[src/rtl/tinyalu_arbiter.sv]
// Round-robin arbiter and sequencer that shares one tinyalu between NUM_REQ
// requesters. One operation is outstanding at a time: IDLE accepts a request,
// EXEC holds alu_start until done (or timeout), RESP pulses the response.
module tinyalu_arbiter #(
  parameter int NUM_REQ = 4,
  parameter int TIMEOUT = 15
) (
  input  logic                   clk,
  input  logic                   reset,
  input  logic [NUM_REQ-1:0]     req_valid,
  input  logic [NUM_REQ*8-1:0]   req_a,
  input  logic [NUM_REQ*8-1:0]   req_b,
  input  logic [NUM_REQ*3-1:0]   req_op,
  output logic [NUM_REQ-1:0]     req_ready,
  output logic [NUM_REQ-1:0]     rsp_valid,
  output logic [15:0]            rsp_result,
  output logic                   rsp_error,
  output logic                   busy,
  output logic [7:0]             alu_a,
  output logic [7:0]             alu_b,
  output logic [2:0]             alu_op,
  output logic                   alu_start,
  input  logic                   alu_done,
  input  logic [15:0]            alu_result
);

  localparam int IDX_W = (NUM_REQ > 1) ? $clog2(NUM_REQ) : 1;
  localparam int CNT_W = $clog2(TIMEOUT + 1);

  typedef enum logic [1:0] {
    IDLE = 2'd0,
    EXEC = 2'd1,
    RESP = 2'd2
  } state_t;

  // Opcodes that need the ALU; everything else (no_op, rst_op, 101, 110)
  // is answered locally with a zero result.
  function automatic logic is_alu_op(input logic [2:0] op);
    return (op == 3'b001) || (op == 3'b010) || (op == 3'b011) || (op == 3'b100);
  endfunction

  state_t             state;
  state_t             next_state;
  logic [IDX_W-1:0]   grant_q;     // round-robin pointer and owner of the op
  logic [IDX_W-1:0]   grant_idx;
  logic [IDX_W-1:0]   cand;
  logic               any_valid;
  logic               accept;
  logic               exec_done;
  logic               exec_timeout;
  logic [CNT_W-1:0]   cnt;

  logic [7:0] a_arr  [NUM_REQ];
  logic [7:0] b_arr  [NUM_REQ];
  logic [2:0] op_arr [NUM_REQ];

  for (genvar i = 0; i < NUM_REQ; i++) begin : g_unpack
    assign a_arr[i]  = req_a[8*i +: 8];
    assign b_arr[i]  = req_b[8*i +: 8];
    assign op_arr[i] = req_op[3*i +: 3];
  end

  // State register.
  // NOTE: sequential state uses non-blocking assignments so every flop samples
  // pre-edge values regardless of block ordering.
  always_ff @(posedge clk) begin
    if (reset) state <= IDLE;
    else       state <= next_state;
  end

  // Round-robin pick: first asserted request after the pointer, wrapping.
  // NOTE: every variable gets a default before any conditional write so the
  // combinational block cannot infer a latch.
  always_comb begin
    grant_idx = '0;
    any_valid = 1'b0;
    cand      = '0;
    for (int k = 1; k <= NUM_REQ; k++) begin
      cand = IDX_W'((int'(grant_q) + k) % NUM_REQ);
      if (!any_valid && req_valid[cand]) begin
        any_valid = 1'b1;
        grant_idx = cand;
      end
    end
  end

  // Next-state logic, handshake and control strobes for the datapath.
  always_comb begin
    next_state   = state;
    accept       = 1'b0;
    exec_done    = 1'b0;
    exec_timeout = 1'b0;
    req_ready    = '0;
    case (state)
      IDLE: begin
        if (any_valid && !reset) begin
          accept               = 1'b1;
          req_ready[grant_idx] = 1'b1;
          next_state           = is_alu_op(op_arr[grant_idx]) ? EXEC : RESP;
        end
      end
      EXEC: begin
        // done has priority over a timeout hit in the same cycle
        if (alu_done) begin
          exec_done  = 1'b1;
          next_state = RESP;
        end else if (cnt == CNT_W'(TIMEOUT - 1)) begin
          exec_timeout = 1'b1;
          next_state   = RESP;
        end
      end
      RESP:    next_state = IDLE;
      default: next_state = IDLE;
    endcase
  end

  // Datapath: operand latch, ALU start, cycle counter and response registers.
  always_ff @(posedge clk) begin
    if (reset) begin
      grant_q    <= IDX_W'(NUM_REQ - 1);
      alu_a      <= '0;
      alu_b      <= '0;
      alu_op     <= '0;
      alu_start  <= 1'b0;
      cnt        <= '0;
      rsp_result <= '0;
      rsp_error  <= 1'b0;
    end else begin
      if (accept) begin
        grant_q   <= grant_idx;
        alu_a     <= a_arr[grant_idx];
        alu_b     <= b_arr[grant_idx];
        alu_op    <= op_arr[grant_idx];
        alu_start <= is_alu_op(op_arr[grant_idx]);
        cnt       <= '0;
        if (!is_alu_op(op_arr[grant_idx])) begin
          rsp_result <= '0;
          rsp_error  <= 1'b0;
        end
      end
      if (state == EXEC) begin
        if (exec_done) begin
          alu_start  <= 1'b0;
          rsp_result <= alu_result;
          rsp_error  <= 1'b0;
        end else if (exec_timeout) begin
          alu_start  <= 1'b0;
          rsp_result <= '0;
          rsp_error  <= 1'b1;
        end else begin
          cnt <= cnt + 1'b1;
        end
      end
    end
  end

  // One-cycle response pulse to the owner of the finished operation.
  always_comb begin
    rsp_valid = '0;
    if (state == RESP) rsp_valid[grant_q] = 1'b1;
  end

  assign busy = (state != IDLE);

endmodule

[config.mk]
export PLATFORM = asap7
export DESIGN_NAME = tinyalu_arbiter
export DESIGN_NICKNAME = d
export VERILOG_FILES = /design/src/rtl/tinyalu_arbiter.sv
export SDC_FILE = /design/constraint.sdc
export NUM_CORES = 1
export LEC_CHECK = 0
export ABC_CLOCK_PERIOD_IN_PS = 1220
export BUFFER_PORTS_ARGS = -buffer_cell BUFx2_ASAP7_75t_R
export CAP_MARGIN = 20
export CORE_MARGIN = 1.2
export CORE_UTILIZATION = 45
export CORNER = WC
export DETAILED_ROUTE_END_ITERATION = 10
export PLACE_DENSITY_LB_ADDON = 0.25
export REMOVE_ABC_BUFFERS = 1
export SLEW_MARGIN = 20
export SYNTH_ARGS = -nofsm -noshare
export SYNTH_HDL_FRONTEND = slang
export SYNTH_SLANG_ARGS = --single-unit
[constraint.sdc]
# times in ps, capacitances in fF
create_clock -name clk -period 1220 [get_ports clk]
set_clock_uncertainty 15 [all_clocks]
set_input_delay 61 -clock clk [delete_from_list [all_inputs] [get_ports clk]]
set_output_delay 61 -clock clk [all_outputs]
set_load 1 [all_outputs]
Yosys cells after proc, flatten, opt, wreduce, memory -nomap -nowiden --
Cells that the tools add are included. Widths: inputs -> output; s select.
Storage, ports and cells: register bits 45, latch bits 0, RAM bits 0, bits in read-only memories 0, output and inout port bits 46, word-level logic and storage cells 111, memories 0
Cells by class: $add $sub $neg 5, multipliers 0, divide/modulo/power cells 0, magnitude comparators 9, equality and inequality tests 9, shifts and indexed selects 0, mux-type cells 62, bitwise operators 1, reductions and logical operators 16
Operator list (number):
- $mux 16 | 5
- $bmux 8 s2 | 2
- $mux 8 | 4
- $mux 4 | 7
- $mux 1 | 26
- $lt 2x3->1 const B | 6
- $mux 2 | 8
- $bmux 1 s2 | 4
- $bmux 3 s2 | 1
- $eq 3x2->1 const B | 2
- $logic_and 1x1->1 | 6
- $mux 3 | 2
- $add 2x1->2 const B | 2
- $add 2x2->2 const B | 2
- $add 4x1->4 const B | 1
- $demux 1 s2 | 2
- $eq 4x4->1 const B | 1
- $ge 2x1->1 const B | 2
- $logic_not 1->1 | 4
- $pmux 2 s2 | 1
- $eq 3x1->1 const B | 1
- $eq 3x3->1 const B | 1
- $ge 3x3->1 const B | 1
- $logic_or 1x1->1 | 3
- other kinds (8) | 8

Longest topological paths before layout --
Gate-level depths: netlist of run 1.
depth after elaboration 26, gate-level depth with buffers 12, depth with buffers taken out 8

Least setup slack after synthesis of run 1 --
OpenSTA, ideal clock, no wires.
path type flip-flop to flip-flop, from register grant_q[1], to register rsp_result[10], setup time 27.3 ps, arrival 511.1 ps, required time 1177.7 ps, path slack 666.6 ps, cell stages (with the launch flop) 12, path buffers 4, cell sequence DFFHQNx1 BUFx6f AO221x2 NAND2x1 BUFx2 AO221x1 OA21x2 XOR2x1 OA21x2 BUFx6f AO32x1 BUFx3
On the way: cells in the longest elaborated chain, start to end 26, elaborated cells on any way between the ends 45, classes of those cells 4 x add/sub; 4 x eq/ne; 26 x mux; 1 x bitwise; 10 x reduce/logical
Ends and longest elaborated chain:
- start: declaration | RTL line 44 | logic [IDX_W-1:0] grant_q;
- start signal: assignment | RTL line 120 | grant_q <= IDX_W'(NUM_REQ - 1);
- start signal: assignment | RTL line 130 | grant_q <= grant_idx;
- $add 2x1->2 | RTL line 79 | cand = IDX_W'((int'(grant_q) + k) % NUM_REQ);
- $bmux 1 s2 | RTL line 80 | if (!any_valid && req_valid[cand]) begin
- $mux 1 (implied by the code) | RTL line 80
- $mux 1 | RTL line 80
- $logic_not 1->1 | RTL line 80
- $logic_and 1x1->1 | RTL line 80
- $mux 1 | RTL line 80
- $logic_not 1->1 | RTL line 80
- [... 7 more ...]
- $mux 3 (implied by the code) (2 in series) | RTL line 136 | if (!is_alu_op(op_arr[grant_idx])) begin
- $eq 3x1->1 / $eq 3x2->1 (equally long branches) | RTL line 39 | return (op == 3'b001) || (op == 3'b010) || (op == 3'b011) || (op == 3'b100);
- $logic_or 1x1->1 (3 in series) | RTL line 39
- $mux 16 | RTL line 136
- $mux 16 * | RTL line 129 | if (accept) begin
- $mux 16 | RTL line 146 | end else if (exec_timeout) begin
- $mux 16 | RTL line 142 | if (exec_done) begin
- $mux 16 * | RTL line 141 | if (state == EXEC) begin
- end signal: assignment | RTL line 144 | rsp_result <= alu_result;
- end: declaration | RTL line 16 | output logic [15:0] rsp_result,
Every way passes the cells marked *; elsewhere a longest branch is shown, timed or not. The select of a mux whose other input is x is not followed. A chain may end at the register's enable or synchronous reset.

Worst setup path after layout of run 1 --
from register grant_q[0], to output req_ready[3]
On the way: cells in the longest elaborated chain, start to end 19, elaborated cells on any way between the ends 34, classes of those cells 4 x add/sub; 2 x order compare; 20 x mux; 8 x reduce/logical
Ends and longest elaborated chain:
- $add 2x1->2 | RTL line 79
- $bmux 1 s2 | RTL line 80
- $mux 1 (implied by the code) | RTL line 80
- $mux 1 | RTL line 80
- $logic_not 1->1 | RTL line 80
- $logic_and 1x1->1 | RTL line 80
- $mux 1 | RTL line 80
- $logic_not 1->1 | RTL line 80
- [... 3 more ...]
- $logic_and 1x1->1 | RTL line 80
- $mux 2 | RTL line 80
- $lt 2x3->1 (implied by the code) / $ge 2x1->1 (equally long branches) | RTL line 98 | req_ready[grant_idx] = 1'b1;
- $logic_and 1x1->1 (implied by the code) | RTL line 98
- $mux 1 (implied by the code) | RTL line 98
- $demux 1 s2 | RTL line 98
- $mux 4 * | RTL line 96 | if (any_valid && !reset) begin
- $mux 4 * | RTL line 94 | case (state)
- end: declaration | RTL line 14 | output logic [NUM_REQ-1:0] req_ready,
Marks and branches as above.

==> results of run 1 <==
==> flip-flops by register name, indices dropped and copies added, names as in the netlist <==
register and count:
cnt 4, alu_b 8, alu_op 3, rsp_error 1
state 2, grant_q 2, alu_start 1, rsp_result 16
alu_a 8
==> stage by stage <==
stage | hold WS [ps] | setup slack, ps
finish | 7.152 | 485.8
global route | 0.2440 | 454.9
CTS | 3.345 | 484.9
detailed placement | 80.04 | 514.6
global placement | 78.72 | 523.2
floorplan | 37.32 | 533.1
==> critical path, cell delays in order (launching register included) <==
cell and delay [ps]:
DFFHQNx1 125, AO22x1 57, NAND2x1 75, NAND2x1 149, AND3x1 113, BUFx2 51
==> how the worst max path moves through the flow <==
stage / start / endpoint / slack (ps)
4_1_cts: grant_q[0] / req_ready[3] / 485
3_5_place_dp: grant_q[1] / rsp_result[3] / 515
5_1_grt: grant_q[0] / req_ready[3] / 455
2_1_floorplan: grant_q[1] / rsp_result[0] / 533
6_report: grant_q[0] / req_ready[3] / 486
3_3_place_gp: grant_q[1] / rsp_result[10] / 523
==> cell usage in the layout (no fill, tap or decap), types with 2 or more instances in the layout <==
master / instances
AND2x2: 14
AND3x1: 38
AND4x1: 2
AO21x1: 29
AO221x1: 19
AO32x1: 17
AOI21x1: 4
BUFx2: 177
DFFHQNx1: 45
INVx1: 53
INVx3: 2
NAND2x1: 10
NOR2x1: 28
OA211x2: 9
OA21x2: 26
OAI21x1: 4
OR2x2: 2
OR3x1: 10
OR4x1: 5
==> where the power goes <==
| part | switching (mW) | internal (mW) |
|---|---|---|
| Clock | 0.0120 | 0.00446 |
| Sequential | 0.00644 | 0.0504 |
| Combinational | 0.0394 | 0.0450 |
==> cell usage after synthesis <==
master	number
NAND3x1	1
OA211x2	9
AOI22x1	1
AO221x1	19
OA21x2	26
OR2x2	2
AND2x4	1
AO22x1	1
BUFx2	31
XOR2x1	1
XNOR2x2	1
OR3x1	10
NOR2x1	28
BUFx6f	3
AO32x1	17
AOI21x1	4
AND2x2	14
AO21x1	29
AO22x2	1
AO221x2	1
AND3x1	38
BUFx3	12
AND4x1	2
INVx1	53
OAI21x1	4
OR4x1	5
DFFHQNx1	45
NAND2x1	10
==> layer usage <==
metal | up-vias | track usage
M1 | 1536 | -
M2 | 1883 | 0.1707
M3 | 301 | 0.1527
M4 | 71 | 0.04516
M5 | 0 | 0.04154
M6 | 0 | 0
M7 | - | 0
==> what timing repair did <==
item | 4_1_cts | 5_1_grt
gates resized for setup | 0 | 0
hold buffers | 16 | 7
endpoints found under the hold margin | 16 | 7
==> cell families (layout without fill, tap and decap cells) <==
kind of cell,count (synthesis),in the layout
buffers and inverters,99,235
AOI/OAI and AO/OA,112,112
and+or+nand+nor,111,111
DFF,45,45
xor gates and xnor gates,2,2
==> area by class of cell <==
| class | instances | area share |
|---|---|---|
| clock inverters | 3 | 0.004879 |
| repair buffers | 174 | 0.2396 |
| well taps | 70 | 0.03795 |
| clock buffers | 5 | 0.006777 |
| multi-input cells | 225 | 0.4237 |
| inverters | 53 | 0.04310 |
| flip-flops and latches | 45 | 0.2440 |
==> run_results.csv, run 1 <==
group,metric,value,unit
floorplan,start_util,0.4621,
critical_path,required,1144,ps
clock_network,htreeDepth,2,
power_and_ir_drop,vdd_drop_max,0.8242,mV
floorplan,die_h,12.06,µm
synthesis,synthAdderAreaFrac,0,
timing,grt_setup_unrepaired,"false",
floorplan,rows,35,
run_status,status,"finished clean",
synthesis,syn_area,41.98,µm²
synthesis,yosys_warnings,1,
placed_design,dp_hpwl,804.2,µm
timing,fmax,1362,MHz
critical_path,worstPathMaxFanout,22,
global_route,grt_max_degree,34,
floorplan,fp.dieW,12.06,µm
critical_path,end_kind,"output port",
critical_path,crit_arrival,658,ps
layout,fin_cells,575,
clock_network,numCtsBuffers,5,
timing,tightest_slew,228.4,ps
detailed_routing,wl,1.053,mm
clock_network,cts_sinks,45,
clock_network,cts_tree,"built",
floorplan,io_pins,145,
detailed_routing,via_per_inst,6.593,
worst_hold_path,min-delay-start,"alu_result[2]",
layout,nNetsFinal,603,
synthesis,ys_types,28,
placed_design,io_buffers,144,
synthesis,synthSimpleGateAreaFrac,0.2369,
detailed_routing,dr_wl_m3,453,µm
timing,hold_viol_final,0,
power_and_ir_drop,power,0.1583,mW
synthesis,synth_top_area_frac,0.3126,
detailed_routing,wl_m2,372,µm
placed_design,globalplace.congestion,0.5273,
clock_network,clockBufferDepth,2,
timing,fin_setup_tns,0,ps
synthesis,yosysTopAreaCell,"DFFHQNx1",
detailed_routing,drt_pass1_iterations,4,
global_route,grt_pass1_vias,3640,
floorplan,die_area,145.4,µm²
worst_hold_path,hold_end,"rsp_result[2]",
layout,drive_gt1_frac,0.4693,
detailed_routing,dr.max_layer_used,"M5",
worst_hold_path,hold_depth,3,
critical_path,regToRegSetupSlack,498,ps
layout,multiInputGateArea,22.79,µm²
detailed_routing,dr_wl_m4,144,µm
layout,final_core_util,0.5921,
critical_path,rr_endpoint,"rsp_result[3]",
global_route,grt_pass1_wl,1.635,mm
layout,diodes,0,
layout,seqCellArea,13.12,µm²
floorplan,core,90.83,µm²
detailed_routing,ant_nets,0,
critical_path,timing.rr.start,"grant_q[1]",
layout,nFillCells,515,
clock_network,clkTransAtPathRegs,67,ps
global_route,track_usage,0.08321,
timing,slew_viol_final,0,
detailed_routing,drc,0,
synthesis,ys_ff_latch,45,
critical_path,critPathKind,"register to output port",
layout,areaGrowthSynthToFinish,28.13,%
critical_path,crit_path_start_kind,"register",
placed_design,place_area,51.48,µm²
timing,fin_crit_sh,0.6018,
power_and_ir_drop,powerDensity,2943,mW/mm²
run,maxCapViolations,0,
critical_path,r2r_cells,10,
timing,min_period,734.2,ps
detailed_routing,drt_iter0_drc,95,
synthesis,seq_area_frac_synth,0.3126,
synthesis,synth_comb_area_leader,"compound AO/OA/AOI/OAI gates",
synthesis,synthCells,369,
synthesis,yosys.area_share.xor_xnor,0.007989,
detailed_routing,route.detailed.wl_per_inst,1.831,µm
worst_hold_path,hold_class,"input port to register",
global_route,grt_overflow,0,
synthesis,synth-compound-area-share,0.2980,
clock_network,clock_latency,86,ps
layout,finish.instance_area,53.79,µm²
timing,slew_headroom,0.2862,
timing,setup_viol,0,
synthesis,ys_top_cells_by_area,"DFFHQNx1 (31%), AND3x1 (7.9%), AO221x1 (6.6%), OA21x2 (6.3%), AO21x1 (6.0%)",
placed_design,dpl.cell_count,544,
detailed_routing,vias,3791,
power_and_ir_drop,p_leak,656.4,nW
clock_network,root_buffer,"BUFx2",
clock_network,cts_setup_buffers,0,
synthesis,avgSynthCellArea,0.1138,µm²
No activity file was read; power rests on OpenSTA's default activity.
==> run 2: changes to the inputs <==
--- a/config.mk
+++ b/config.mk
@@ -5,7 +5,7 @@
 export SDC_FILE = /design/constraint.sdc
 export NUM_CORES = 1
 export LEC_CHECK = 0
-export ABC_CLOCK_PERIOD_IN_PS = 1220
+export ABC_CLOCK_PERIOD_IN_PS = 710
 export BUFFER_PORTS_ARGS = -buffer_cell BUFx2_ASAP7_75t_R
 export CAP_MARGIN = 20
 export CORE_MARGIN = 1.2
==> constraint.sdc (replaced) <==
# times in ps, capacitances in fF
create_clock -name clk -period 710 [get_ports clk]
set_clock_uncertainty 15 [all_clocks]
set_input_delay 35.5 -clock clk [delete_from_list [all_inputs] [get_ports clk]]
set_output_delay 35.5 -clock clk [all_outputs]
set_load 1 [all_outputs]
==> run 2 against run 1 <==
  * Register-to-register slack got worse by 450 ps
  * Die area is the same
  * Cell count is 4.2% higher
  * Flip-flop and latch count unchanged
  * Largest cell class unchanged
  * Highest routed layer unchanged
==> run_results.csv, run 2 (same netlist as run 1, synthesis figures left out) <==
group,metric,value,unit
layout,nNetsFinal,627,
floorplan,rows,35,
clock_network,clock_latency,82,ps
timing,min_period,660.4,ps
floorplan,die_area,145.4,µm²
power_and_ir_drop,p_switching,0.09931,mW
power_and_ir_drop,power_frac_seq,0.346,
worst_hold_path,min-delay-start,"req_op[4]",
critical_path,rr_endpoint,"rsp_result[7]",
layout,areaGrowthSynthToFinish,33.31,%
power_and_ir_drop,comb_power_share,0.531,
power_and_ir_drop,power,0.2827,mW
detailed_routing,via_per_inst,6.523,
clock_network,clkTransAtPathRegs,62,ps
worst_hold_path,hold_depth,4,
clock_network,htreeDepth,2,
layout,diodes,0,
critical_path,worstPathMaxFanout,22,
timing,hold_ws,7.311,ps
critical_path,max_stage_delay,139,ps
timing,tightest_slew,174.8,ps
layout,drive_gt1_frac,0.4934,
layout,regMostFlops,"rsp_result",
layout,layout_common_cells,"BUFx2 (200), INVx1 (53), DFFHQNx1 (45)",
clock_network,numCtsBuffers,5,
critical_path,worstPathCellList,"AO221x2 -> NAND2x1 -> AO221x1 -> AO22x2 -> XOR2x1 -> OA21x2 -> AO32x1 -> BUFx2",
clock_network,root_buffer,"BUFx2",
timing,hold_viol_final,0,
critical_path,regToRegSetupSlack,50,ps
detailed_routing,drt_iter0_drc,126,
clock_network,ctsResizeCount,0,
global_route,grt_max_degree,33,
power_and_ir_drop,vdd_drop_max,1.993,mV
run,maxCapViolations,0,
critical_path,r2r_cells,8,
critical_path,end_kind,"register",
run_status,status,"finished clean",
critical_path,cp_slowest_cell,"DFFHQNx1",
floorplan,io_pins,145,
global_route,grt_pass1_vias,3859,
power_and_ir_drop,switching_share,0.3513,
power_and_ir_drop,intPower,0.1827,mW
placed_design,globalplace.congestion,0.5271,
detailed_routing,ant_nets,0,
timing,slew_headroom,0.4537,
layout,largest_reg_flops,16,
layout,nFillCells,504,
clock_network,cts_sinks,45,
layout,fin_cells,599,
floorplan,start_util,0.4621,
detailed_routing,route.detailed.wl_per_inst,1.826,µm
timing,slew_viol_final,0,
layout,final_common_cell,"BUFx2",
critical_path,crit_arrival,710,ps
timing,fin_setup_tns,0,ps
layout,reg_top3,"rsp_result x16, alu_a x8, alu_b x8",
critical_path,crit_path_start_kind,"register",
timing,fmax,1514,MHz
worst_hold_path,hold_class,"input port to register",
detailed_routing,drc,0,
detailed_routing,wl,1.094,mm
clock_network,clockBufferDepth,2,
placed_design,dp_hpwl,809.1,µm
global_route,grt_overflow,0,
timing,grt_setup_unrepaired,"false",
critical_path,timing.rr.start,"grant_q[1]",
power_and_ir_drop,p_leak,691.1,nW
placed_design,io_buffers,144,
clock_network,cts_tree,"built",
floorplan,fp.dieW,12.06,µm
power_and_ir_drop,clkPwrFrac,0.122,
floorplan,core,90.83,µm²
timing,fin_crit_sh,0.9301,
detailed_routing,vias,3907,
detailed_routing,drt_pass1_iterations,4,
power_and_ir_drop,powerDensity,5052,mW/mm²
placed_design,dpl.cell_count,546,
critical_path,critPathKind,"register to register",
global_route,track_usage,0.08999,
timing,setup_viol,0,
floorplan,die_h,12.06,µm
global_route,grt_pass1_wl,1.761,mm
critical_path,required,759,ps
worst_hold_path,hold_end,"alu_op[1]",
==> run 2: metrics by stage <==
step	instance area (µm²)	utilization	worst slack (ps)
after floorplan	38.23	-	23.05
final	55.96	0.6161	49.60
after global placement	51.28	0.5645	95.58
after global routing	55.96	0.6161	26.27
after detailed placement	51.69	0.5690	85.95
after CTS	55.67	0.6128	52.60
==> run 2: power groups by stage <==
stage	clock, mW	sequential (mW)	combinational [mW]
2_1_floorplan	0	0.0991	0.105
3_3_place_gp	0	0.100	0.144
3_5_place_dp	0	0.100	0.146
4_1_cts	0.0351	0.0978	0.149
5_1_grt	0.0370	0.0991	0.158
6_report	0.0346	0.0978	0.150
==> run 2: layout make-up <==
cell class / instances / area [µm²] / area share
Inverter: 53 / 2.318 / 0.04143
Multi-Input combinational cell: 225 / 22.79 / 0.4072
Clock buffer: 8 / 0.8456 / 0.01511
Timing Repair Buffer: 198 / 14.84 / 0.2652
Sequential cell: 45 / 13.12 / 0.2345
Tap cell: 70 / 2.041 / 0.03648
==> run 2: timing repair <==
| action | CTS | global route |
|---|---|---|
| hold buffers | 43 | 0 |
| setup buffers | 0 | 0 |
| endpoints found under the setup margin | 0 | 0 |
| endpoints found under the hold margin | 26 | 0 |
==> run 2: worst max path at each step <==
stage                     slack, ps  cells after the start       start             to
after floorplan                  23                      8  grant_q[1]  rsp_result[0]
after global placement           96                      7  grant_q[1]  rsp_result[9]
after detailed placement         86                      7  grant_q[1]  rsp_result[3]
after CTS                        53                      8  grant_q[1]  rsp_result[7]
after global routing             26                      8  grant_q[1]  rsp_result[7]
final                            50                      8  grant_q[1]  rsp_result[7]
==> run 2: per-layer routing <==
| layer | share of wire | track usage | vias up | wire length, µm |
|---|---|---|---|---|
| M7 | 0 | 0 | - | 0 |
| M1 | - | - | 1585 | - |
| M5 | 0.084 | 0.04628 | 0 | 92 |
| M6 | 0 | 0 | 0 | 0 |
| M2 | 0.37 | 0.1944 | 1956 | 403 |
| M3 | 0.43 | 0.1634 | 291 | 469 |
| M4 | 0.12 | 0.03894 | 75 | 129 |
==> run 2: critical path, delay by kind of cell, from the launching register on <==
kind | cells | cell delay [ps]
xor gates and xnor gates | 1 | 37
buffers and inverters | 1 | 28
AOI/OAI and AO/OA | 5 | 344
DFF | 1 | 139
and+or+nand+nor | 1 | 74
==> run 3: changes to the inputs <==
--- a/config.mk
+++ b/config.mk
@@ -5,7 +5,7 @@
 export SDC_FILE = /design/constraint.sdc
 export NUM_CORES = 1
 export LEC_CHECK = 0
-export ABC_CLOCK_PERIOD_IN_PS = 710
+export ABC_CLOCK_PERIOD_IN_PS = 679
 export BUFFER_PORTS_ARGS = -buffer_cell BUFx2_ASAP7_75t_R
 export CAP_MARGIN = 20
 export CORE_MARGIN = 1.2
==> constraint.sdc (replaced) <==
# times in ps, capacitances in fF
create_clock -name clk -period 679 [get_ports clk]
set_clock_uncertainty 15 [all_clocks]
set_input_delay 33.95 -clock clk [delete_from_list [all_inputs] [get_ports clk]]
set_output_delay 33.95 -clock clk [all_outputs]
set_load 1 [all_outputs]
==> run 3 against run 2 <==
  * Global-route usage shrank 0.17 points
  * Combinational power is 4% higher
  * Cell count up 0.33%
  * Critical endpoint is now req_ready[3]
  * Largest cell class unchanged
  * Largest power group unchanged
==> run_results.csv, run 3 (same netlist as run 1, synthesis figures left out) <==
group,metric,value,unit
run_status,status,"finished clean",
timing,slew_viol_final,0,
timing,grt_setup_unrepaired,"false",
critical_path,crit_path_start_kind,"register",
run,maxCapViolations,0,
power_and_ir_drop,p_leak,692.0,nW
clock_network,root_buffer,"BUFx2",
critical_path,required,630,ps
critical_path,critPathKind,"register to output port",
clock_network,cts_setup_buffers,0,
critical_path,cp.buffers_inverters,2,
floorplan,core,90.83,µm²
layout,final_core_util,0.6172,
critical_path,cp.depth,7,
worst_hold_path,hold_depth,3,
timing,worst_slack,44.42,ps
placed_design,io_buffers,144,
power_and_ir_drop,powerDensity,5348,mW/mm²
critical_path,critPathLaunch,"grant_q[0]",
critical_path,cp_slowest_cell,"DFFHQNx1",
critical_path,rr_endpoint,"rsp_result[7]",
critical_path,timing.rr.start,"grant_q[1]",
placed_design,globalplace.congestion,0.5300,
clock_network,clockBufferDepth,2,
critical_path,worstPathMaxFanout,22,
critical_path,end_kind,"output port",
floorplan,die_h,12.06,µm
global_route,grt_max_degree,31,
layout,finish.instance_area,56.06,µm²
layout,reg_top3,"rsp_result x16, alu_a x8, alu_b x8",
critical_path,r2r_cells,9,
clock_network,clkTransAtPathRegs,70,ps
layout,largest_reg_flops,16,
detailed_routing,dr_wl_m3,482,µm
timing,fin_crit_sh,0.9346,
clock_network,cts_tree,"built",
floorplan,start_util,0.4621,
worst_hold_path,hold_class,"input port to register",
critical_path,crit_arrival,586,ps
detailed_routing,via_per_inst,6.547,
detailed_routing,vias,3935,
detailed_routing,route.detailed.wl_per_inst,1.857,µm
timing,setup_viol,0,
timing,slew_headroom,0.5319,
placed_design,pre_cts_ws,83.29,ps
detailed_routing,drt_iter0_drc,93,
floorplan,die_area,145.4,µm²
detailed_routing,wl,1.116,mm
critical_path,critPathTopFamily,"simple AND/OR/NAND/NOR gates",
timing,min_period,634.6,ps
detailed_routing,dr_wl_m4,147,µm
layout,diodes,0,
critical_path,max_stage_delay,127,ps
layout,nNetsFinal,629,
layout,regMostFlops,"rsp_result",
clock_network,clock_latency,84,ps
critical_path,regToRegSetupSlack,48,ps
timing,tightest_slew,149.8,ps
clock_network,cts_sinks,45,
detailed_routing,drc,0,
detailed_routing,drt_pass1_iterations,4,
global_route,grt_pass1_vias,3780,
global_route,track_usage,0.08832,
placed_design,dp_hpwl,822.8,µm
layout,final_common_cell,"BUFx2",
global_route,grt_overflow,0,
power_and_ir_drop,vdd_drop_max,2.263,mV
timing,hold_viol_final,0,
critical_path,worstPathCellList,"NAND2x1 -> OA21x2 -> OA21x2 -> NAND2x1 -> BUFx2 -> AND3x2 -> BUFx2",
global_route,grt_pass1_wl,1.725,mm
placed_design,place_area,51.42,µm²
detailed_routing,ant_nets,0,
floorplan,rows,35,
layout,drive_gt1_frac,0.4972,
detailed_routing,wl_m2,403,µm
critical_path,crit_end,"req_ready[3]",
clock_network,numCtsBuffers,5,
worst_hold_path,min-delay-start,"reset",
clock_network,htreeDepth,2,
layout,layout_common_cells,"BUFx2 (203), INVx1 (53), DFFHQNx1 (45)",
timing,fmax,1576,MHz
floorplan,io_pins,145,
floorplan,fp.dieW,12.06,µm
layout,areaGrowthSynthToFinish,33.55,%
==> run 3: cell types whose count changed in the layout (fill, tap and decap cells not counted), sizes merged <==
cell | before | now
BUF | 206 | 207
INV | 53 | 54
==> run 3: worst min-delay path by stage <==
stage | slack, ps | end
after global routing | 0.7 | rsp_result[12]
after floorplan | 10 | cnt[1]
final | 3 | rsp_error
after global placement | 56 | rsp_result[4]
after CTS | 2 | state[0]
after detailed placement | 56 | rsp_result[13]
==> run 3: worst register-to-register path, stage by stage (launching register included) <==
cell and delay, ps:
DFFHQNx1 145, AND2x4 51, AOI21x1 39, NAND2x1 69
AO221x1 65, AO22x2 43, XOR2x1 37, OA21x2 70
AO32x1 54, BUFx2 28
==> run 3: stage by stage <==
step | cells | hold slack (ps) | TNS [ps] | power, mW
6_report | 601 | 3.497 | 0 | 0.2998
3_3_place_gp | 546 | 55.57 | 0 | 0.2567
5_1_grt | 601 | 0.6678 | 0 | 0.3115
3_5_place_dp | 546 | 55.85 | 0 | 0.2576
2_1_floorplan | 323 | 10.27 | -134.1 | 0.2138
4_1_cts | 596 | 1.913 | 0 | 0.2997
==> run 3: layer usage <==
| layer | part of all wire | vias to the layer above | GRT usage |
|---|---|---|---|
| M6 | 0 | 0 | 0 |
| M2 | 0.36 | 1969 | 0.1921 |
| M4 | 0.13 | 71 | 0.04191 |
| M3 | 0.43 | 306 | 0.1593 |
| M1 | - | 1589 | - |
| M7 | 0 | - | 0 |
| M5 | 0.074 | 0 | 0.04182 |
==> run 3: power by group <==
group | internal [mW] | switching, mW | total [mW]
registers | 0.0905 | 0.0120 | 0.103
logic | 0.0829 | 0.0727 | 0.156
clock network | 0.0201 | 0.0209 | 0.0410
total | 0.194 | 0.106 | 0.300
==> run 3: final cells by class <==
class	instances	area [µm²]
clock inverters	1	0.07290
repair buffers	200	14.78
flip-flops and latches	45	13.12
inverters	53	2.318
well taps	70	2.041
fillers	518	34.77
clock buffers	7	0.9185
multi-input cells	225	22.80
==> run 3: timing repair <==
item | 4_1_cts | 5_1_grt
resized for setup | 0 | 1
endpoints found under the setup margin | 0 | 1
endpoints found under the hold margin | 25 | 3
hold buffers | 42 | 3
